Note: the PDK is modified. The flow below ran on IHP SG13G2 with a modified .lib file, in which the cells' delays, pin capacitances and power were randomly rescaled. The results are therefore not those of the original IHP SG13G2. The other PDK files (.lef, .gds, wire RC) are unchanged.

<file path="src/rtl/qkd_pkg.sv">
// rtl/qkd_pkg.sv - shared types and constants for the QKD buffer writer
// Symbol layout {basis, value}, packing geometry, length width and the bank FSM states.
package qkd_pkg;

    localparam int SYMS_PER_WORD = 8;
    localparam int WORD_W        = 16;
    localparam int SYM_W         = 2;
    localparam int CNT_W         = 3;
    localparam int LEN_W         = 12;

    typedef struct packed {
        logic basis;
        logic value;
    } qkd_sym_t;

    typedef enum logic {
        ST_FILL  = 1'b0,
        ST_STALL = 1'b1
    } qkd_state_e;

endpackage

</file>
<file path="src/rtl/qkd_sym_packer.sv">
// rtl/qkd_sym_packer.sv - packs 2-bit detector symbols into 16-bit words
// Ports:
//   clk_i, rst_ni      clock, asynchronous active-low reset
//   accept_i, sym_i    symbol handshake already qualified by the top
//   flush_i            close the current word early (zero-padded)
//   pending_o          at least one symbol held in the pack register
//   word_valid_o       one-cycle pulse, word_o is ready to be written
//   word_last_o        the word was produced by a flush (bank must close)
//   word_o             packed word, symbol k in bits [2k+1:2k]
module qkd_sym_packer
    import qkd_pkg::*;
(
    input  logic              clk_i,
    input  logic              rst_ni,
    input  logic              accept_i,
    input  qkd_sym_t          sym_i,
    input  logic              flush_i,
    output logic              pending_o,
    output logic              word_valid_o,
    output logic              word_last_o,
    output logic [WORD_W-1:0] word_o
);

    logic [WORD_W-1:0] sreg_q, sreg_d;
    logic [CNT_W-1:0]  cnt_q;
    logic [WORD_W-1:0] word_q;
    logic              valid_q, last_q;
    logic              fire;

    // A symbol accepted in the same cycle as a flush is merged in before the word is emitted.
    always_comb begin
        sreg_d = sreg_q;
        for (int k = 0; k < SYMS_PER_WORD; k++) begin
            if (accept_i && cnt_q == CNT_W'(k)) begin
                sreg_d[2*k +: SYM_W] = sym_i;
            end
        end
        fire = (accept_i && cnt_q == CNT_W'(SYMS_PER_WORD-1))
             || (flush_i && (accept_i || cnt_q != '0));
    end

    always_ff @(posedge clk_i or negedge rst_ni) begin
        if (!rst_ni) begin
            sreg_q  <= '0;
            cnt_q   <= '0;
            word_q  <= '0;
            valid_q <= 1'b0;
            last_q  <= 1'b0;
        end else begin
            valid_q <= fire;
            last_q  <= fire && flush_i;
            if (fire) begin
                word_q <= sreg_d;
                sreg_q <= '0;
                cnt_q  <= '0;
            end else if (accept_i) begin
                sreg_q <= sreg_d;
                cnt_q  <= cnt_q + 1'b1;
            end
        end
    end

    assign pending_o    = (cnt_q != '0);
    assign word_valid_o = valid_q;
    assign word_last_o  = last_q;
    assign word_o       = word_q;

endmodule

</file>
<file path="src/rtl/qkd_buf_writer.sv">
// rtl/qkd_buf_writer.sv - double-banked detector symbol buffer writer
// Optional feature macro: QKD_BUF_OVF_CNT_EN (dropped-offer counter; ovf_cnt tied to 0 otherwise).
// Ports:
//   clk_clk, reset_reset_n             clock, asynchronous active-low reset
//   det_valid/det_sym/det_ready        detector symbol stream
//   flush                              close the active bank early
//   bank_release, bank_full            host handshake per bank
//   bank_len0, bank_len1               word count of each closed bank
//   mem1_*, mem2_*                     bank 0 / bank 1 write ports
//   ovf_cnt                            symbols offered while not ready
module qkd_buf_writer
    import qkd_pkg::*;
#(
    parameter int DEPTH  = 2048,
    parameter int ADDR_W = 11
) (
    input  logic              clk_clk,
    input  logic              reset_reset_n,
    input  logic              det_valid,
    input  logic [1:0]        det_sym,
    output logic              det_ready,
    input  logic              flush,
    input  logic [1:0]        bank_release,
    output logic [1:0]        bank_full,
    output logic [LEN_W-1:0]  bank_len0,
    output logic [LEN_W-1:0]  bank_len1,
    output logic [ADDR_W-1:0] mem1_address,
    output logic [WORD_W-1:0] mem1_writedata,
    output logic              mem1_write,
    output logic              mem1_chipselect,
    output logic              mem1_clken,
    output logic [1:0]        mem1_byteenable,
    output logic [ADDR_W-1:0] mem2_address,
    output logic [WORD_W-1:0] mem2_writedata,
    output logic              mem2_write,
    output logic              mem2_chipselect,
    output logic              mem2_clken,
    output logic [1:0]        mem2_byteenable,
    output logic [15:0]       ovf_cnt
);

    qkd_state_e        state_q, state_d;
    logic              ready_q, ready_d;
    logic              active_q, active_d;
    logic [ADDR_W-1:0] addr_q, addr_d;
    logic [1:0]        full_q, full_d;
    logic [LEN_W-1:0]  len0_q, len0_d, len1_q, len1_d;
    logic [LEN_W-1:0]  close_len;

    logic              accept, wr, pk_last, pk_pending;
    logic [WORD_W-1:0] pk_word;
    logic              closing_now, flush_ok, flush_empty, close;

    assign accept = det_valid && ready_q;

    // A bank already closing this cycle has met the purpose of a flush, so the flush is dropped.
    assign closing_now = wr && (pk_last || addr_q == ADDR_W'(DEPTH-1));
    assign flush_ok    = flush && (state_q == ST_FILL) && !closing_now;
    assign flush_empty = flush_ok && !accept && !pk_pending;
    // An empty flush still closes when a word is being written this cycle (that word counts).
    assign close       = closing_now || (flush_empty && (wr || addr_q != '0));
    assign close_len   = LEN_W'(addr_q) + LEN_W'(wr);

    qkd_sym_packer u_packer (
        .clk_i        (clk_clk),
        .rst_ni       (reset_reset_n),
        .accept_i     (accept),
        .sym_i        (qkd_sym_t'(det_sym)),
        .flush_i      (flush_ok),
        .pending_o    (pk_pending),
        .word_valid_o (wr),
        .word_last_o  (pk_last),
        .word_o       (pk_word)
    );

    always_comb begin
        addr_d   = addr_q;
        active_d = active_q;
        len0_d   = len0_q;
        len1_d   = len1_q;
        // Releases apply first so that a set of the same bank in this cycle wins.
        full_d   = full_q & ~bank_release;
        if (close) begin
            addr_d           = '0;
            active_d         = ~active_q;
            full_d[active_q] = 1'b1;
            if (active_q) len1_d = close_len;
            else          len0_d = close_len;
        end else if (wr) begin
            addr_d = addr_q + 1'b1;
        end
        state_d = full_d[active_d] ? ST_STALL : ST_FILL;
        ready_d = (state_d == ST_FILL);
    end

    always_ff @(posedge clk_clk or negedge reset_reset_n) begin
        if (!reset_reset_n) begin
            state_q  <= ST_FILL;
            ready_q  <= 1'b0;
            active_q <= 1'b0;
            addr_q   <= '0;
            full_q   <= '0;
            len0_q   <= '0;
            len1_q   <= '0;
        end else begin
            state_q  <= state_d;
            ready_q  <= ready_d;
            active_q <= active_d;
            addr_q   <= addr_d;
            full_q   <= full_d;
            len0_q   <= len0_d;
            len1_q   <= len1_d;
        end
    end

    assign det_ready = ready_q;
    assign bank_full = full_q;
    assign bank_len0 = len0_q;
    assign bank_len1 = len1_q;

    assign mem1_write      = wr && !active_q;
    assign mem1_chipselect = mem1_write;
    assign mem1_clken      = mem1_write;
    assign mem1_byteenable = {2{mem1_write}};
    assign mem1_address    = active_q ? '0 : addr_q;
    assign mem1_writedata  = mem1_write ? pk_word : '0;

    assign mem2_write      = wr && active_q;
    assign mem2_chipselect = mem2_write;
    assign mem2_clken      = mem2_write;
    assign mem2_byteenable = {2{mem2_write}};
    assign mem2_address    = active_q ? addr_q : '0;
    assign mem2_writedata  = mem2_write ? pk_word : '0;

`ifdef QKD_BUF_OVF_CNT_EN
    logic [15:0] ovf_q;

    always_ff @(posedge clk_clk or negedge reset_reset_n) begin
        if (!reset_reset_n) begin
            ovf_q <= '0;
        end else if (det_valid && !ready_q && ovf_q != 16'hFFFF) begin
            ovf_q <= ovf_q + 16'd1;
        end
    end

    assign ovf_cnt = ovf_q;
`else
    assign ovf_cnt = '0;
`endif

endmodule

</file>
<file path="config.mk">
export PLATFORM = ihp-sg13g2
export DESIGN_NAME = qkd_buf_writer
export DESIGN_NICKNAME = d
export VERILOG_FILES = /design/src/rtl/qkd_pkg.sv /design/src/rtl/qkd_sym_packer.sv /design/src/rtl/qkd_buf_writer.sv
export SDC_FILE = /design/constraint.sdc
export NUM_CORES = 1
export LEC_CHECK = 0
export BUFFER_PORTS_ARGS = -buffer_cell sg13g2_buf_4
export CORE_MARGIN = 20
export CORE_UTILIZATION = 57
export CTS_CLUSTER_DIAMETER = 80
export DETAILED_ROUTE_END_ITERATION = 7
export GPL_ROUTABILITY_DRIVEN = 0
export LIB_FILES = /design/modified/sg13g2_stdcell_typ_1p20V_25C.lib
export PLACE_DENSITY_LB_ADDON = 0.3
export SLEW_MARGIN = 0
export SYNTH_ARGS = -nofsm -noshare
export SYNTH_HDL_FRONTEND = slang
export SYNTH_SLANG_ARGS = --single-unit
export TNS_END_PERCENT = 5
</file>
<file path="constraint.sdc">
create_clock -name clk_clk -period 2.55 [get_ports clk_clk]
set_clock_uncertainty 0.15 [all_clocks]
set_input_delay 0.1275 -clock clk_clk [delete_from_list [all_inputs] [get_ports clk_clk]]
set_output_delay 0.1275 -clock clk_clk [all_outputs]
set_load 0.005 [all_outputs]
</file>
<file path="ihp-sg13g2_excerpts/config.mk">
# Excerpt of ihp-sg13g2/config.mk
# The design's config.mk overrides what is set with ?=.
export DONT_USE_CELLS += \
sg13g2_lgcp_1 \
sg13g2_sighold \
sg13g2_slgcp_1 \
sg13g2_dfrbp_2
export IO_PLACER_V ?= Metal2
export IO_PLACER_H ?= Metal3
export MIN_ROUTING_LAYER    ?= Metal2
export MAX_ROUTING_LAYER    ?= Metal5
</file>
<file path="ihp-sg13g2_excerpts/tech.lef">
# Excerpt of ihp-sg13g2/lef/sg13g2_tech.lef
LAYER Metal1
  TYPE ROUTING ;
  DIRECTION HORIZONTAL ;
  PITCH 0.42 ;
  WIDTH 0.16 ;
END Metal1
LAYER Metal2
  TYPE ROUTING ;
  DIRECTION VERTICAL ;
  PITCH 0.48 ;
  WIDTH 0.20 ;
END Metal2
LAYER Metal3
  TYPE ROUTING ;
  DIRECTION HORIZONTAL ;
  PITCH 0.42 ;
  WIDTH 0.20 ;
END Metal3
LAYER Metal4
  TYPE ROUTING ;
  DIRECTION VERTICAL ;
  PITCH 0.48 ;
  WIDTH 0.20 ;
END Metal4
LAYER Metal5
  TYPE ROUTING ;
  DIRECTION HORIZONTAL ;
  PITCH 0.42 ;
  WIDTH 0.20 ;
END Metal5
# Excerpt of ihp-sg13g2/lef/sg13g2_stdcell.lef
SITE CoreSite
  CLASS CORE ;
  SIZE 0.48 BY 3.78 ;
END CoreSite
</file>
<file path="ihp-sg13g2_excerpts/setRC.tcl">
# Excerpt of ihp-sg13g2/setRC.tcl
# Resistance in kohm and capacitance in pF, per um of wire. Final timing uses extracted values instead.
set_layer_rc -layer Metal2 -resistance 2.53519E-03 -capacitance 1.69121E-04
set_layer_rc -layer Metal3 -resistance 1.54329E-03 -capacitance 1.82832E-04
set_layer_rc -layer Metal4 -resistance 6.31424E-04 -capacitance 1.66454E-04
set_layer_rc -layer Metal5 -resistance 6.84051E-04 -capacitance 8.57431E-05
set_wire_rc -signal -resistance 2.07259E-03 -capacitance 1.73072E-04
set_wire_rc -clock -resistance 2.48603E-03 -capacitance 1.44812E-04
</file>
<file path="ihp-sg13g2_excerpts/modified/cells.lib">
/* modified .lib (not the original values) */
/* Excerpt of the modified library that the flow read. Cells: for some kinds of gate, the type with
   the most total area after synthesis of run 1. It also covers part of the worst setup path after
   layout of run 1. Some of that path's arcs have their delay table, with only the index points near
   the path's slews and loads. Where several tables fit an arc's edges, the slowest sets its delay;
   tables that set no delay on this path are left out. The other tables are samples, cut to their
   first index points. Everything else is left out. */
/* /design/modified/sg13g2_stdcell_typ_1p20V_25C.lib (modified) */
library (sg13g2_stdcell_typ_1p20V_25C) {
  delay_model : table_lookup;
  capacitive_load_unit (1,pf);
  leakage_power_unit : "1pW";
  time_unit : "1ns";
  voltage_unit : "1V";
  input_threshold_pct_fall : 50;
  input_threshold_pct_rise : 50;
  nom_voltage : 1.2;
  output_threshold_pct_fall : 50;
  output_threshold_pct_rise : 50;
  slew_lower_threshold_pct_fall : 20;
  slew_lower_threshold_pct_rise : 20;
  slew_upper_threshold_pct_fall : 80;
  slew_upper_threshold_pct_rise : 80;
  power_lut_template (POWER_7x7ds1) {
    variable_1 : input_transition_time;
    variable_2 : total_output_net_capacitance;
  }
  lu_table_template (TIMING_DELAY_7x7ds1) {
    variable_1 : input_net_transition;
    variable_2 : total_output_net_capacitance;
  }
  power_lut_template (passive_POWER_7x1ds1) {
    variable_1 : input_transition_time;
  }
  cell (sg13g2_a221oi_1) {
    area : 14.5152;
    cell_leakage_power : 105.764;
    pin (Y) {
      direction : "output";
      function : "!((A1*A2)+(B1*B2)+C1)";
      timing () {
        related_pin : "C1";
        timing_sense : negative_unate;
        timing_type : combinational;
        when : "(!A1 * !A2 * B1 * !B2)";
        cell_fall (TIMING_DELAY_7x7ds1) {
          index_1 ("0.0966, 0.174, 0.3294, 0.6408");
          index_2 ("0.001, 0.0234");
          values ( \
            "0.040197, 0.0985936", \
            "0.0510345, 0.126678", \
            "0.0652283, 0.168963", \
            "0.0837632, 0.23066" \
          );
        }
      }
    }
    pin (A1) {
      direction : "input";
      capacitance : 0.00418284;
    }
    pin (A2) {
      direction : "input";
      capacitance : 0.00423348;
    }
    pin (B1) {
      direction : "input";
      capacitance : 0.00412359;
    }
    pin (B2) {
      direction : "input";
      capacitance : 0.00425903;
    }
    pin (C1) {
      direction : "input";
      capacitance : 0.00402682;
    }
  }
  cell (sg13g2_and2_1) {
    area : 9.072;
    cell_leakage_power : 67.4289;
    pin (X) {
      direction : "output";
      function : "(A*B)";
      timing () {
        related_pin : "A";
        timing_sense : positive_unate;
        timing_type : combinational;
        cell_rise (TIMING_DELAY_7x7ds1) {
          index_1 ("0.0186, 0.0966, 0.174");
          index_2 ("0.001, 0.0234, 0.039");
          values ( \
            "0.0510491, 0.104013, 0.137664", \
            "0.0758351, 0.129549, 0.163141", \
            "0.0921005, 0.14645, 0.180217" \
          );
        }
      }
      internal_power () {
        related_pin : "B";
        rise_power (POWER_7x7ds1) {
          index_1 ("0.0186, 0.0966");
          index_2 ("0.001, 0.0234, 0.039");
          values ( \
            "0.00580078, 0.00609955, 0.0061013", \
            "0.00561777, 0.00588522, 0.00595673" \
          );
        }
      }
    }
    pin (A) {
      direction : "input";
      capacitance : 0.00284767;
    }
    pin (B) {
      direction : "input";
      capacitance : 0.00284045;
    }
  }
  cell (sg13g2_buf_1) {
    area : 7.2576;
    cell_leakage_power : 80.5314;
    pin (X) {
      direction : "output";
      function : "A";
      timing () {
        related_pin : "A";
        timing_sense : positive_unate;
        timing_type : combinational;
        cell_fall (TIMING_DELAY_7x7ds1) {
          index_1 ("0.0966, 0.174");
          index_2 ("0.001, 0.0234, 0.039, 0.0648");
          values ( \
            "0.0598369, 0.0994952, 0.123959, 0.164167", \
            "0.0737947, 0.114425, 0.138965, 0.17928" \
          );
        }
      }
    }
    pin (A) {
      direction : "input";
      capacitance : 0.00314611;
    }
  }
  cell (sg13g2_dfrbpq_1) {
    area : 48.9888;
    cell_leakage_power : 342.046;
    pin (Q) {
      direction : "output";
      function : "IQ";
      timing () {
        related_pin : "CLK";
        timing_sense : non_unate;
        timing_type : rising_edge;
        cell_rise (TIMING_DELAY_7x7ds1) {
          index_1 ("0.0186, 0.0966");
          index_2 ("0.001, 0.0234, 0.039");
          values ( \
            "0.12036, 0.170598, 0.203951", \
            "0.14929, 0.199971, 0.233413" \
          );
        }
      }
    }
    pin (CLK) {
      direction : "input";
      capacitance : 0.00362828;
      internal_power () {
        rise_power (passive_POWER_7x1ds1) {
          index_1 ("0.0186, 0.0966");
          values ( \
            "0.0117096, 0.0113001" \
          );
        }
      }
    }
    pin (D) {
      direction : "input";
      capacitance : 0.0018597;
    }
    pin (RESET_B) {
      direction : "input";
      capacitance : 0.00666352;
    }
    ff (IQ,IQN) {
      clear : "RESET_B'";
      clocked_on : "CLK";
      next_state : "D";
    }
  }
  cell (sg13g2_inv_1) {
    area : 5.4432;
    cell_leakage_power : 30.8716;
    pin (Y) {
      direction : "output";
      function : "!(A)";
      timing () {
        related_pin : "A";
        timing_sense : negative_unate;
        timing_type : combinational;
        cell_rise (TIMING_DELAY_7x7ds1) {
          index_1 ("0.0186, 0.0966");
          index_2 ("0.001, 0.0234, 0.039");
          values ( \
            "0.0180969, 0.0747093, 0.112761", \
            "0.0350534, 0.112094, 0.151661" \
          );
        }
      }
    }
    pin (A) {
      direction : "input";
      capacitance : 0.00341227;
    }
  }
  cell (sg13g2_mux2_1) {
    area : 18.144;
    cell_leakage_power : 128.096;
    pin (X) {
      direction : "output";
      function : "(!S*A0)+(S*A1)";
      timing () {
        related_pin : "S";
        timing_sense : negative_unate;
        timing_type : combinational;
        when : "(A0 * !A1)";
        cell_fall (TIMING_DELAY_7x7ds1) {
          index_1 ("0.174, 0.3294, 0.6408");
          index_2 ("0.001, 0.0234, 0.039");
          values ( \
            "0.206795, 0.277294, 0.31624", \
            "0.239447, 0.310046, 0.348885", \
            "0.287206, 0.357832, 0.396772" \
          );
        }
      }
      internal_power () {
        related_pin : "S";
        rise_power (POWER_7x7ds1) {
          index_1 ("0.0186, 0.0966");
          index_2 ("0.001, 0.0234, 0.039");
          values ( \
            "0.00662604, 0.00690388, 0.00692396", \
            "0.00655936, 0.00682311, 0.00686574" \
          );
        }
      }
    }
    pin (A0) {
      direction : "input";
      capacitance : 0.00330885;
    }
    pin (A1) {
      direction : "input";
      capacitance : 0.00343269;
    }
    pin (S) {
      direction : "input";
      capacitance : 0.00600987;
    }
  }
  cell (sg13g2_nand2b_1) {
    area : 9.072;
    cell_leakage_power : 45.0163;
    pin (Y) {
      direction : "output";
      function : "!(!A_N*B)";
    }
    pin (A_N) {
      direction : "input";
      capacitance : 0.0024664;
    }
    pin (B) {
      direction : "input";
      capacitance : 0.00332791;
    }
  }
  cell (sg13g2_nand4_1) {
    area : 10.8864;
    pin (Y) {
      direction : "output";
      function : "!(A*B*C*D)";
      timing () {
        related_pin : "A";
        timing_sense : negative_unate;
        timing_type : combinational;
        cell_fall (TIMING_DELAY_7x7ds1) {
          index_1 ("0.0186, 0.0966, 0.174");
          index_2 ("0.001, 0.0234");
          values ( \
            "0.066285, 0.274004", \
            "0.0966092, 0.312621", \
            "0.117975, 0.351184" \
          );
        }
      }
    }
    pin (A) {
      direction : "input";
      capacitance : 0.00315813;
    }
    pin (B) {
      direction : "input";
      capacitance : 0.00331137;
    }
    pin (C) {
      direction : "input";
      capacitance : 0.00333198;
    }
    pin (D) {
      direction : "input";
      capacitance : 0.00329927;
    }
  }
  cell (sg13g2_nor2b_1) {
    area : 9.072;
    cell_leakage_power : 53.4058;
    pin (Y) {
      direction : "output";
      function : "!(A+!B_N)";
    }
    pin (A) {
      direction : "input";
      capacitance : 0.0039467;
    }
    pin (B_N) {
      direction : "input";
      capacitance : 0.00305901;
    }
  }
  cell (sg13g2_nor4_2) {
    area : 21.7728;
    pin (Y) {
      direction : "output";
      function : "!(A+B+C+D)";
      timing () {
        related_pin : "B";
        timing_sense : negative_unate;
        timing_type : combinational;
        cell_rise (TIMING_DELAY_7x7ds1) {
          index_1 ("0.174, 0.3294");
          index_2 ("0.001, 0.0468, 0.078");
          values ( \
            "0.124559, 0.360479, 0.516109", \
            "0.143669, 0.394302, 0.55077" \
          );
        }
      }
    }
    pin (A) {
      direction : "input";
      capacitance : 0.00777449;
    }
    pin (B) {
      direction : "input";
      capacitance : 0.00771817;
    }
    pin (C) {
      direction : "input";
      capacitance : 0.00765728;
    }
    pin (D) {
      direction : "input";
      capacitance : 0.00747086;
    }
  }
  cell (sg13g2_o21ai_1) {
    area : 9.072;
    cell_leakage_power : 92.4472;
    pin (Y) {
      direction : "output";
      function : "!((A1+A2)*B1)";
      timing () {
        related_pin : "A1";
        timing_sense : negative_unate;
        timing_type : combinational;
        cell_rise (TIMING_DELAY_7x7ds1) {
          index_1 ("0.0186, 0.0966");
          index_2 ("0.001, 0.0234");
          values ( \
            "0.0474575, 0.158775", \
            "0.0676973, 0.181783" \
          );
        }
      }
    }
    pin (A1) {
      direction : "input";
      capacitance : 0.00407958;
    }
    pin (A2) {
      direction : "input";
      capacitance : 0.00404213;
    }
    pin (B1) {
      direction : "input";
      capacitance : 0.00388365;
    }
  }
  cell (sg13g2_or4_1) {
    area : 14.5152;
    cell_leakage_power : 44.6792;
    pin (X) {
      direction : "output";
      function : "(A+B+C+D)";
      timing () {
        related_pin : "A";
        timing_sense : positive_unate;
        timing_type : combinational;
        cell_rise (TIMING_DELAY_7x7ds1) {
          index_1 ("0.0186, 0.0966");
          index_2 ("0.001, 0.0234");
          values ( \
            "0.0749805, 0.152282", \
            "0.122799, 0.199931" \
          );
        }
      }
    }
    pin (A) {
      direction : "input";
      capacitance : 0.00307954;
    }
    pin (B) {
      direction : "input";
      capacitance : 0.00297161;
    }
    pin (C) {
      direction : "input";
      capacitance : 0.00293262;
    }
    pin (D) {
      direction : "input";
      capacitance : 0.00283493;
    }
  }
  cell (sg13g2_tielo) {
    area : 7.2576;
    cell_leakage_power : 22.5607;
    pin (L_LO) {
      direction : "output";
      function : "0";
    }
  }
  cell (sg13g2_xnor2_1) {
    area : 14.5152;
    cell_leakage_power : 140.232;
    pin (Y) {
      direction : "output";
      function : "!(A^B)";
      timing () {
        related_pin : "A";
        timing_sense : non_unate;
        timing_type : combinational;
        cell_rise (TIMING_DELAY_7x7ds1) {
          index_1 ("0.0186, 0.0966, 0.174");
          index_2 ("0.001, 0.0234, 0.039");
          values ( \
            "0.0473246, 0.162181, 0.240422", \
            "0.0712859, 0.190167, 0.268725", \
            "0.0861711, 0.214339, 0.293575" \
          );
        }
      }
    }
    pin (A) {
      direction : "input";
      capacitance : 0.00579044;
    }
    pin (B) {
      direction : "input";
      capacitance : 0.00524096;
    }
  }
}
</file>
# results with the modified .lib
**Cells and area after synthesis of run 1, for the excerpt's cell types**

Instances and area:

| cell | number | area of all instances (µm²) |
|---|---|---|
| dfrbpq_1 | 77 | 3772.1 |
| mux2_1 | 53 | 961.6 |
| and2_1 | 70 | 635.0 |
| buf_1 | 35 | 254.0 |
| xnor2_1 | 11 | 159.7 |
| nor2b_1 | 14 | 127.0 |
| nand2b_1 | 8 | 72.6 |
| nand4_1 | 5 | 54.4 |
| a221oi_1 | 3 | 43.5 |
| o21ai_1 | 3 | 27.2 |
| inv_1 | 4 | 21.8 |
| nor4_2 | 1 | 21.8 |
| or4_1 | 1 | 14.5 |
| tielo | 1 | 7.3 |
| types not in the excerpt (20) | 69 | 818.2 |
| total | 355 | 6990.8 |

**Slew, load and delay along the final worst setup path of run 1**

Extracted parasitics: loads include the wires, and delays are computed at the effective capacitance, not at the whole load.

- Path type: flip-flop to flip-flop
- Clock arrival at the launching flip-flop: 0.2552 ns

Arcs:

| cell | pins | edges | wire delay to the input (ns) | slew at the input (ns) | fanout | load capacitance (pF) | arc delay (ns) | output arrival (ns) |
|---|---|---|---|---|---|---|---|---|
| dfrbpq_1 | CLK to Q | rise to rise | 0.0000 | 0.0238 | 6 | 0.0318 | 0.1904 | 0.4456 |
| nand4_1 | A to Y | rise to fall | 0.0002 | 0.1033 | 3 | 0.0233 | 0.3146 | 0.7604 |
| nor4_2 | B to Y | fall to rise | 0.0005 | 0.3242 | 4 | 0.0286 | 0.2932 | 1.0541 |
| a221oi_1 | C1 to Y | rise to fall | 0.0005 | 0.2572 | 4 | 0.0226 | 0.1456 | 1.2002 |
| buf_1 | A to X | fall to fall | 0.0002 | 0.1450 | 6 | 0.0368 | 0.1297 | 1.3301 |
| nor2b_2 | A to Y | fall to rise | 0.0004 | 0.0840 | 6 | 0.0456 | 0.1612 | 1.4916 |
| buf_1 | A to X | rise to rise | 0.0003 | 0.1729 | 8 | 0.0619 | 0.1935 | 1.6854 |
| mux2_1 | S to X | rise to fall | 0.0017 | 0.1795 | 1 | 0.0060 | 0.2237 | 1.9108 |

- Data arrival time: 1.9109 ns
- Required time: 2.5611 ns
- Slack: 0.6502 ns

# results with the modified .lib
==> impl_metrics.tcl, run 1 <==
set metrics [dict create \
    nNetsFinal 492 \
    fillCellCount 477 \
    start_kind "flop" \
    worst-r2r-cell-count 7 \
    rr_endpoint "bank_len1[2]" \
    powerDensity_mw_per_mm2 451 \
    period_share 0.745 \
    core_sq_mm 0.0117 \
    gr-usage-all-layers 0.0794 \
    synth.avg_cell_area_sq_um 19.7 \
    clk_latency_ps 260 \
    required_ps 2560 \
    leakage_uw 0.132 \
    crit_start "addr_q[3]" \
    drv_fanout 1 \
    dr_wl_metal4_um 230 \
    wl_per_cell_um 26.7 \
    vias_per_cell 5.62 \
    reg2reg_slack_ps 650 \
    vias 2725 \
    slowest_delay_ps 310 \
    start_util 0.598 \
    min_path_cells 4 \
    max_freq_mhz 526 \
    cp-end-kind "flop" \
    ys_seq_elements 77 \
    finalWirelength_mm 12.9 \
    cts_tree "done" \
    worstSetupPathType "flop to flop" \
    path_common_cell "buf_1" \
    post-cts-setup-buffers 0 \
    die_w_um 151 \
    hold_path.class "input pin to flop" \
    synthesis.area_sq_mm 0.00699 \
    status "finished, violations left" \
    synthCells 355 \
    clock_path_buffers 2 \
    min_period_ps 1900 \
    hold_viol 0 \
    dr_wl_metal3_mm 5.64 \
    insertedDiodeCount 0 \
    cp_slowest_cell "nand4_1" \
    maxCapViolCount 0 \
    crit_buf_inv 2 \
    critical_path.cell_chain "nand4_1 -> nor4_2 -> a221oi_1 -> buf_1 -> nor2b_2 -> buf_1 -> mux2_1" \
    relSlewSlack 0.871 \
    htree_num_levels 4 \
    grt_pass1_wl_mm 19.8 \
    ant_nets 0 \
    setup-tns-final_ps 0 \
    whs_endpoint "u_packer.cnt_q[1]" \
    drive_gt1_frac 0.264 \
    setup_violations 0 \
    cts_buffers 17 \
    min_from "flush" \
    drt_iter0_markers 144 \
    tightest_slew_ps 324 \
    die-area_sq_mm 0.0227 \
    timing.rr.start "addr_q[3]" \
    grt-ovfl-total 0 \
    fin_util 0.756 \
    layout_commonest_cell "buf_4" \
    ys_seq_area_frac 0.540 \
    antenna_found_initial 0 \
    clk_pin_slew_ps 20 \
    cts_root_buf "buf_4" \
    firstDrtPassIters 4 \
    rows 28 \
    ir_worst_vdd_v 0.00589 \
    cp_top_family "simple AND/OR/NAND/NOR gates" \
    io_pins 115 \
    yosys.cell_types.count 34 \
    final_max_slew_viol_count 0 \
    io_buffers 98 \
    violations "max-fanout violations" \
    hpwl_mm 10.3 \
    wl_metal2_mm 7.07 \
    grt_max_degree 17 \
    clock_sinks 77 \
    path_max_fanout 8 \
    multi_input_area_sq_mm 0.00274 \
    regArea_sq_mm 0.00377 \
    yosysWarnings 1 \
    rsz0062_at_grt "no" \
    grt_pass1_vias 2903 \
    crit_arrival_ps 1910 \
    die_h_um 151 \
    area_growth_pct 26.3 \
    drcViolationCount 0 \
    final_cell_mix "buf_4 (99), dfrbpq_1 (77), and2_1 (70), mux2_1 (53), buf_1 (34)" \
    nWellTaps 0 \
]
[worst max-delay path by stage]
| stage | to | slack (ps) | cells past startpoint |
|---|---|---|---|
| 2_1_floorplan | u_packer.word_o[10] | 1130 | 7 |
| 3_3_place_gp | bank_len1[0] | 840 | 7 |
| 3_5_place_dp | bank_len0[7] | 690 | 7 |
| 4_1_cts | bank_len1[2] | 680 | 7 |
| 5_1_grt | bank_len1[2] | 540 | 7 |
| 6_report | bank_len1[2] | 650 | 7 |
[worst register-to-register path: stages, from the launching register on]
cell,delay [ps]
dfrbpq_1,190
nand4_1,310
nor4_2,290
a221oi_1,150
buf_1,130
nor2b_2,160
buf_1,190
mux2_1,230
[flip-flops by register name, summed over array words and instances, names as in the netlist, 2 cells and up]
| name | cells |
|---|---|
| addr_q | 11 |
| bank_len0 | 12 |
| bank_full | 2 |
| bank_len1 | 12 |
| u_packer.cnt_q | 3 |
| u_packer.word_o | 16 |
| u_packer.sreg_q | 16 |
[report_power, final]
part	switching [uW]	internal, uW	total [uW]
Clock	372	360	732
Combinational	523	484	1010
Sequential	130	2110	2240
[routing by layer]
| metal | part of all wire | track usage | vias up |
|---|---|---|---|
| Metal4 | 0.018 | 0 | 0 |
| Metal1 | - | - | 1473 |
| Metal3 | 0.44 | 0.122 | 32 |
| Metal5 | 0 | 0 | - |
| Metal2 | 0.55 | 0.206 | 1220 |
[synth_stat cells (all sizes together)]
library cell	number	area [sq um]
a21oi	4	36.3
a221oi	3	43.5
a22oi	3	32.5
and2	70	635
and4	1	14.5
buf	43	454
dfrbpq	77	3770
inv	4	21.8
mux2	58	1060
nand2	7	54.4
nand2b	8	72.6
nand3	5	45.4
nand3b	1	12.7
nand4	5	54.4
nor2	18	134
nor2b	15	140
nor3	6	54.4
nor4	5	65.3
o21ai	3	27.2
or2	2	20.0
or4	1	14.5
tielo	1	7.26
xnor2	11	160
xor2	4	58.1
[kinds of logic after synthesis]
| logic type | share of synthesized area |
|---|---|
| AOI/OAI and AO/OA | 0.0200 |
| xor gates and xnor gates | 0.0311 |
| buffers and inverters | 0.0680 |
| DFF | 0.540 |
| muxes | 0.152 |
| other | 0.00104 |
| and+or+nand+nor | 0.188 |
[stage by stage]
stage	setup slack, ps	area [sq um]	std cells	hold slack, ps	power, uW
2_1_floorplan	1130	7100	370	45.9	2970
3_3_place_gp	840	8320	459	54.0	3240
3_5_place_dp	687	8320	459	56.1	3270
4_1_cts	682	8830	485	12.7	4010
5_1_grt	536	8830	485	32.9	4160
6_report	650	8830	485	11.8	3980
[what timing repair did]
action                                 4_1_cts  5_1_grt
hold buffers                                 6        0
endpoints found under the hold margin       11        0
gates resized for setup                      0        0
[area by class of cell]
class / count / share of cell area
Timing Repair Buffer: 138 / 0.200
Clock buffer: 20 / 0.0475
Tie cell: 16 / 0.0131
Sequential cell: 77 / 0.427
Multi-Input combinational cell: 230 / 0.310
Inverter: 4 / 0.00247
(Power assumes the default switching activity.)
==> run 2, diff against run 1 <==
--- a/config.mk
+++ b/config.mk
@@ -5,9 +5,10 @@
 export SDC_FILE = /design/constraint.sdc
 export NUM_CORES = 1
 export LEC_CHECK = 0
+export ABC_AREA = 1
 export BUFFER_PORTS_ARGS = -buffer_cell sg13g2_buf_4
 export CORE_MARGIN = 20
-export CORE_UTILIZATION = 57
+export CORE_UTILIZATION = 54
 export CTS_CLUSTER_DIAMETER = 80
 export DETAILED_ROUTE_END_ITERATION = 7
 export GPL_ROUTABILITY_DRIVEN = 0
==> constraint.sdc (replaced) <==
create_clock -name clk_clk -period 1.89 [get_ports clk_clk]
set_clock_uncertainty 0.15 [all_clocks]
set_input_delay 0.0945 -clock clk_clk [delete_from_list [all_inputs] [get_ports clk_clk]]
set_output_delay 0.0945 -clock clk_clk [all_outputs]
set_load 0.005 [all_outputs]
# results with the modified .lib
==> impl_metrics.tcl, run 2 <==
set metrics [dict create \
    insertedDiodeCount 0 \
    start_kind "flop" \
    hpwl_mm 12.7 \
    worstSetupPathType "flop to primary output" \
    cts_tree "done" \
    violations "max-fanout violations" \
    hold_viol 0 \
    drt_iter0_markers 206 \
    ys_seq_elements 77 \
    tightest_slew_ps 314 \
    max_freq_mhz 578 \
    leakage_uw 0.153 \
    period_share 0.916 \
    nNetsFinal 659 \
    crit_buf_inv 6 \
    status "finished, violations left" \
    antenna_found_initial 0 \
    synthesis.area_sq_mm 0.00730 \
    cp_slowest_cell "nor2_1" \
    crit_arrival_ps 1490 \
    synthCells 513 \
    relSlewSlack 0.875 \
    synth_commonest_cells "nor2_1 (145), dfrbpq_1 (77), inv_1 (47)" \
    maxCapViolCount 0 \
    post-cts-setup-buffers 0 \
    cts_root_buf "buf_4" \
    clk_latency_ps 260 \
    start_util 0.556 \
    clk_pin_slew_ps 20 \
    postPlaceCellArea_sq_mm 0.00881 \
    nWellTaps 0 \
    min_period_ps 1730 \
    vias_per_cell 5.55 \
    slowest_delay_ps 270 \
    yosys.cell_types.count 25 \
    die_w_um 156 \
    clock_path_buffers 2 \
    yosys-top-cells-area "dfrbpq_1 (52%), nor2_1 (14%), o21ai_1 (5.0%)" \
    layout_commonest_cell "nor2_1" \
    critical_path.cell_chain "inv_1 -> buf_1 -> nor2_1 -> inv_1 -> buf_1 -> buf_1 -> nor2_1 -> buf_4" \
    yosysWarnings 1 \
    rows 30 \
    final_cell_mix "nor2_1 (145), buf_4 (99), dfrbpq_1 (77), inv_1 (47), buf_1 (44)" \
    firstDrtPassIters 4 \
    rsz0062_at_grt "no" \
    grt_pass1_vias 3640 \
    hold_path.class "input pin to flop" \
    vias 3616 \
    grt_pass1_wl_mm 24.4 \
    die-area_sq_mm 0.0244 \
    fillCellCount 619 \
    powerDensity_mw_per_mm2 756 \
    path_max_fanout 8 \
    area_growth_pct 27.3 \
    synth.avg_cell_area_sq_um 14.2 \
    io_buffers 98 \
    path_common_cell "buf_1" \
    finalWirelength_mm 15.6 \
    wl_per_cell_um 23.9 \
    stdcell_area_sq_mm 0.00929 \
    drv_fanout 1 \
    setup_violations 0 \
    grt_max_degree 17 \
    clock_sinks 77 \
    synth_area_leader_cell "dfrbpq_1" \
    ant_nets 0 \
    cts_buffers 17 \
    cp-end-kind "primary output" \
    cts_resized 0 \
    final_max_slew_viol_count 0 \
    synthFlopType "dfrbpq_1" \
    setup-tns-final_ps 0 \
    reg2reg_slack_ps 250 \
    ir_worst_vdd_v 0.0107 \
    drcViolationCount 0 \
    die_h_um 156 \
    gr-usage-all-layers 0.0885 \
    synth_top_cell_area_share 0.517 \
    io_pins 115 \
    cp_top_family "buffers and inverters" \
    yosys.cell_count.top_type "nor2_1" \
    core_sq_mm 0.0131 \
    required_ps 1650 \
    htree_num_levels 4 \
    ys_seq_area_frac 0.517 \
    grt-ovfl-total 0 \
    drive_gt1_frac 0.221 \
]
## run 2: changes by cell type after synthesis, moves of 20 or more
cell / previous run / this run
mux2_1: 53 / 0
nor2_1: 17 / 145
inv_1: 4 / 47
a21oi_1: 4 / 24
o21ai_1: 3 / 40
and2_1: 70 / 5
nand2_1: 6 / 38
## run 2: where the power goes
| group | internal [uW] | switching [uW] |
|---|---|---|
| Sequential | 3290 | 310 |
| Combinational | 979 | 1440 |
| Clock | 486 | 516 |
## run 2: worst register-to-register path: stages, from the launching register on
cell      delay, ps
dfrbpq_1        180
inv_4            50
nor2_2           90
nand2_2         110
nor3_2          110
a21oi_2         140
nand2b_2        110
nor2_1           70
nor2_2          170
buf_1           130
buf_1           130
nor2b_1          50
nor2_1           60
## run 2: layout make-up
type	count	area, sq um	area share
repair buffers	146	1810	0.194
tie cells	16	116	0.0125
flip-flops and latches	77	3770	0.406
inverters	53	310	0.0334
clock buffers	20	419	0.0451
multi-input cells	340	2870	0.309
## run 2: routing by layer
layer / wire length, um / global-route usage / vias up
Metal1: - / - / 1908
Metal2: 8400 / 0.230 / 1619
Metal3: 6720 / 0.135 / 82
Metal4: 394 / 0 / 7
Metal5: 77 / 0 / -
## run 2: path summary, 6_finish.rpt
path,startpoint,to,cells after the start
max,u_packer.word_valid_o,mem1_writedata[12],8
min,det_sym[0],u_packer.sreg_q[4],5
max reg2reg,addr_q[0],u_packer.word_o[10],12
min reg2reg,u_packer.sreg_q[14],u_packer.sreg_q[14],1
max in group asynchronous,reset_reset_n,bank_len1[2],5
min in group asynchronous,reset_reset_n,u_packer.word_o[9],2
## run 2: per-stage QoR
stage | worst slack, ps | util | power (uW) | std cells | hold slack, ps
2_1_floorplan | 586 | - | 5020 | 528 | -0.428
3_3_place_gp | 351 | 0.671 | 5940 | 628 | 54.2
3_5_place_dp | 291 | 0.671 | 6030 | 628 | 61.6
4_1_cts | 142 | 0.708 | 7060 | 652 | 48.3
5_1_grt | 29.1 | 0.708 | 7410 | 652 | 52.2
6_report | 159 | 0.708 | 7020 | 652 | 60.7
## run 2: what timing repair did
action                     CTS  global route
hold endpoints to repair    14             0
hold buffers                 4             0
setup endpoints to repair    0             0
## run 2: logic make-up after synthesis
group                  share of synthesized area
flip-flops                                 0.517
AO/OA/AOI/OAI                             0.0860
buffers and inverters                     0.0895
XOR/XNOR                                  0.0179
other                                   0.000994
AND/OR/NAND/NOR                            0.289
==> run 3, diff against run 2 <==
--- a/config.mk
+++ b/config.mk
@@ -5,15 +5,15 @@
 export SDC_FILE = /design/constraint.sdc
 export NUM_CORES = 1
 export LEC_CHECK = 0
-export ABC_AREA = 1
 export BUFFER_PORTS_ARGS = -buffer_cell sg13g2_buf_4
 export CORE_MARGIN = 20
-export CORE_UTILIZATION = 54
+export CORE_UTILIZATION = 53
 export CTS_CLUSTER_DIAMETER = 80
 export DETAILED_ROUTE_END_ITERATION = 7
 export GPL_ROUTABILITY_DRIVEN = 0
 export LIB_FILES = /design/modified/sg13g2_stdcell_typ_1p20V_25C.lib
 export PLACE_DENSITY_LB_ADDON = 0.3
+export REMOVE_ABC_BUFFERS = 1
 export SLEW_MARGIN = 0
 export SYNTH_ARGS = -nofsm -noshare
 export SYNTH_HDL_FRONTEND = slang
# results with the modified .lib
==> impl_metrics.tcl, run 3 (synthesis results as in run 1) <==
set metrics [dict create \
    hpwl_mm 11.0 \
    dr_wl_metal4_um 139 \
    cts_resized 0 \
    tightest_slew_ps 354 \
    ant_nets 0 \
    grt-ovfl-total 0 \
    violations "max-fanout violations" \
    crit_arrival_ps 1750 \
    nNetsFinal 496 \
    gr-usage-all-layers 0.0805 \
    finalWirelength_mm 13.7 \
    vias 2778 \
    required_ps 1910 \
    clock_path_buffers 2 \
    fin_util 0.711 \
    dr_wl_metal3_mm 5.98 \
    top_layer "Metal5" \
    io_pins 115 \
    final_max_slew_viol_count 0 \
    min_period_ps 1730 \
    die-area_sq_mm 0.0240 \
    cts_buffers 17 \
    leakage_uw 0.152 \
    grt_pass1_wl_mm 21.4 \
    setup-tns-final_ps 0 \
    relSlewSlack 0.859 \
    antenna_found_initial 0 \
    timing.rr.start "addr_q[7]" \
    crit_buf_inv 1 \
    finish.cell_count_without_fillers 489 \
    start_kind "flop" \
    p_sw_frac 0.261 \
    die_w_um 155 \
    final_cell_mix "buf_4 (99), dfrbpq_1 (77), and2_1 (70), mux2_1 (53), buf_1 (32)" \
    ir_worst_vdd_v 0.00405 \
    cp_slowest_cell "or4_1" \
    hold_viol 0 \
    post-cts-setup-buffers 0 \
    rsz0062_at_grt "no" \
    max_freq_mhz 577 \
    drcViolationCount 0 \
    rr_endpoint "u_packer.word_o[0]" \
    clk_pin_slew_ps 20 \
    path_max_fanout 8 \
    drt_iter0_markers 83 \
    status "finished, violations left" \
    setup_violations 0 \
    cp-end-kind "flop" \
    drive_gt1_frac 0.270 \
    vias_per_cell 5.68 \
    grt_max_degree 17 \
    layout_commonest_cell "buf_4" \
    worstSetupPathType "flop to flop" \
    slowest_delay_ps 320 \
    cp_top_family "simple AND/OR/NAND/NOR gates" \
    clock_sinks 77 \
    start_util 0.558 \
    core_sq_mm 0.0125 \
    dp.cells 461 \
    drv_fanout 1 \
    reg2reg_slack_ps 160 \
    worst-r2r-cell-count 6 \
    critical_path.cell_chain "nand4_1 -> or4_1 -> nand2_2 -> and2_1 -> buf_1 -> mux2_2" \
    io_buffers 98 \
    grt_pass1_vias 3036 \
    hold_path.class "flop to flop" \
    seqPwrFrac 0.558 \
    rows 29 \
    cts_tree "done" \
    cts_root_buf "buf_4" \
    htree_num_levels 4 \
    internal_power_uw 4010 \
    maxCapViolCount 0 \
    wl_metal2_mm 7.56 \
    powerDensity_mw_per_mm2 610 \
    period_share 0.916 \
    cp.depth 6 \
    wl_per_cell_um 28.1 \
    worstSetupEndpoint "u_packer.word_o[0]" \
    p_comb_frac 0.259 \
    power_uw 5430 \
    firstDrtPassIters 4 \
    area_growth_pct 27.3 \
    insertedDiodeCount 0 \
    crit_start "addr_q[7]" \
    switchingPower_uw 1420 \
    nWellTaps 0 \
    clockPowerShare 0.183 \
    die_h_um 155 \
    clk_latency_ps 260 \
    min_path_cells 1 \
]
[run 3: cell count changes in the layout (fill, tap and decap cells not counted), moves of 20 or more]
| cell | before | now |
|---|---|---|
| and2_1 | 5 | 70 |
| nor2_1 | 145 | 17 |
| a21oi_1 | 24 | 4 |
| inv_1 | 47 | 4 |
| mux2_1 | 0 | 53 |
| o21ai_1 | 40 | 3 |
| nand2_1 | 38 | 6 |
[run 3: power by group through the flow]
stage	combinational [uW]	sequential (uW)	clock [uW]
6_report	1410	3030	995
5_1_grt	1540	3060	1070
3_5_place_dp	1400	3050	0
4_1_cts	1420	3030	1010
2_1_floorplan	741	3070	0
3_3_place_gp	1370	3040	0
[run 3: metrics by stage]
stage	worst slack (ps)	cell area, sq um	hold slack [ps]
after floorplan	167	6650	19.2
after global placement	243	8350	54.0
after detailed placement	186	8350	55.6
after CTS	177	8900	61.2
after global routing	18.7	8900	70.8
final	158	8900	60.6
[run 3: how the worst min path moves through the flow]
stage	startpoint	endpoint	slack, ps
2_1_floorplan	reset_reset_n	active_q	20
3_3_place_gp	u_packer.sreg_q[15]	u_packer.sreg_q[15]	50
3_5_place_dp	u_packer.sreg_q[15]	u_packer.sreg_q[15]	60
4_1_cts	u_packer.sreg_q[15]	u_packer.sreg_q[15]	60
5_1_grt	u_packer.sreg_q[14]	u_packer.sreg_q[14]	70
6_report	u_packer.sreg_q[15]	u_packer.sreg_q[15]	60
[run 3: final cells by class]
| type | instances | area (sq um) |
|---|---|---|
| fillers | 547 | 3620 |
| inverters | 4 | 21.8 |
| repair buffers | 142 | 1840 |
| tie cells | 16 | 116 |
| multi-input cells | 230 | 2740 |
| clock buffers | 20 | 419 |
| flip-flops and latches | 77 | 3770 |
[run 3: what timing repair did]
item                                    in CTS  in global routing
endpoints found under the hold margin       37                  0
endpoints found under the setup margin       0                  0
hold buffers                                 8                  0
[run 3: layer usage]
layer   track usage  vias to the layer above
Metal1            -                     1472
Metal2        0.203                     1268
Metal3        0.128                       36
Metal4            0                        2
Metal5            0                        -
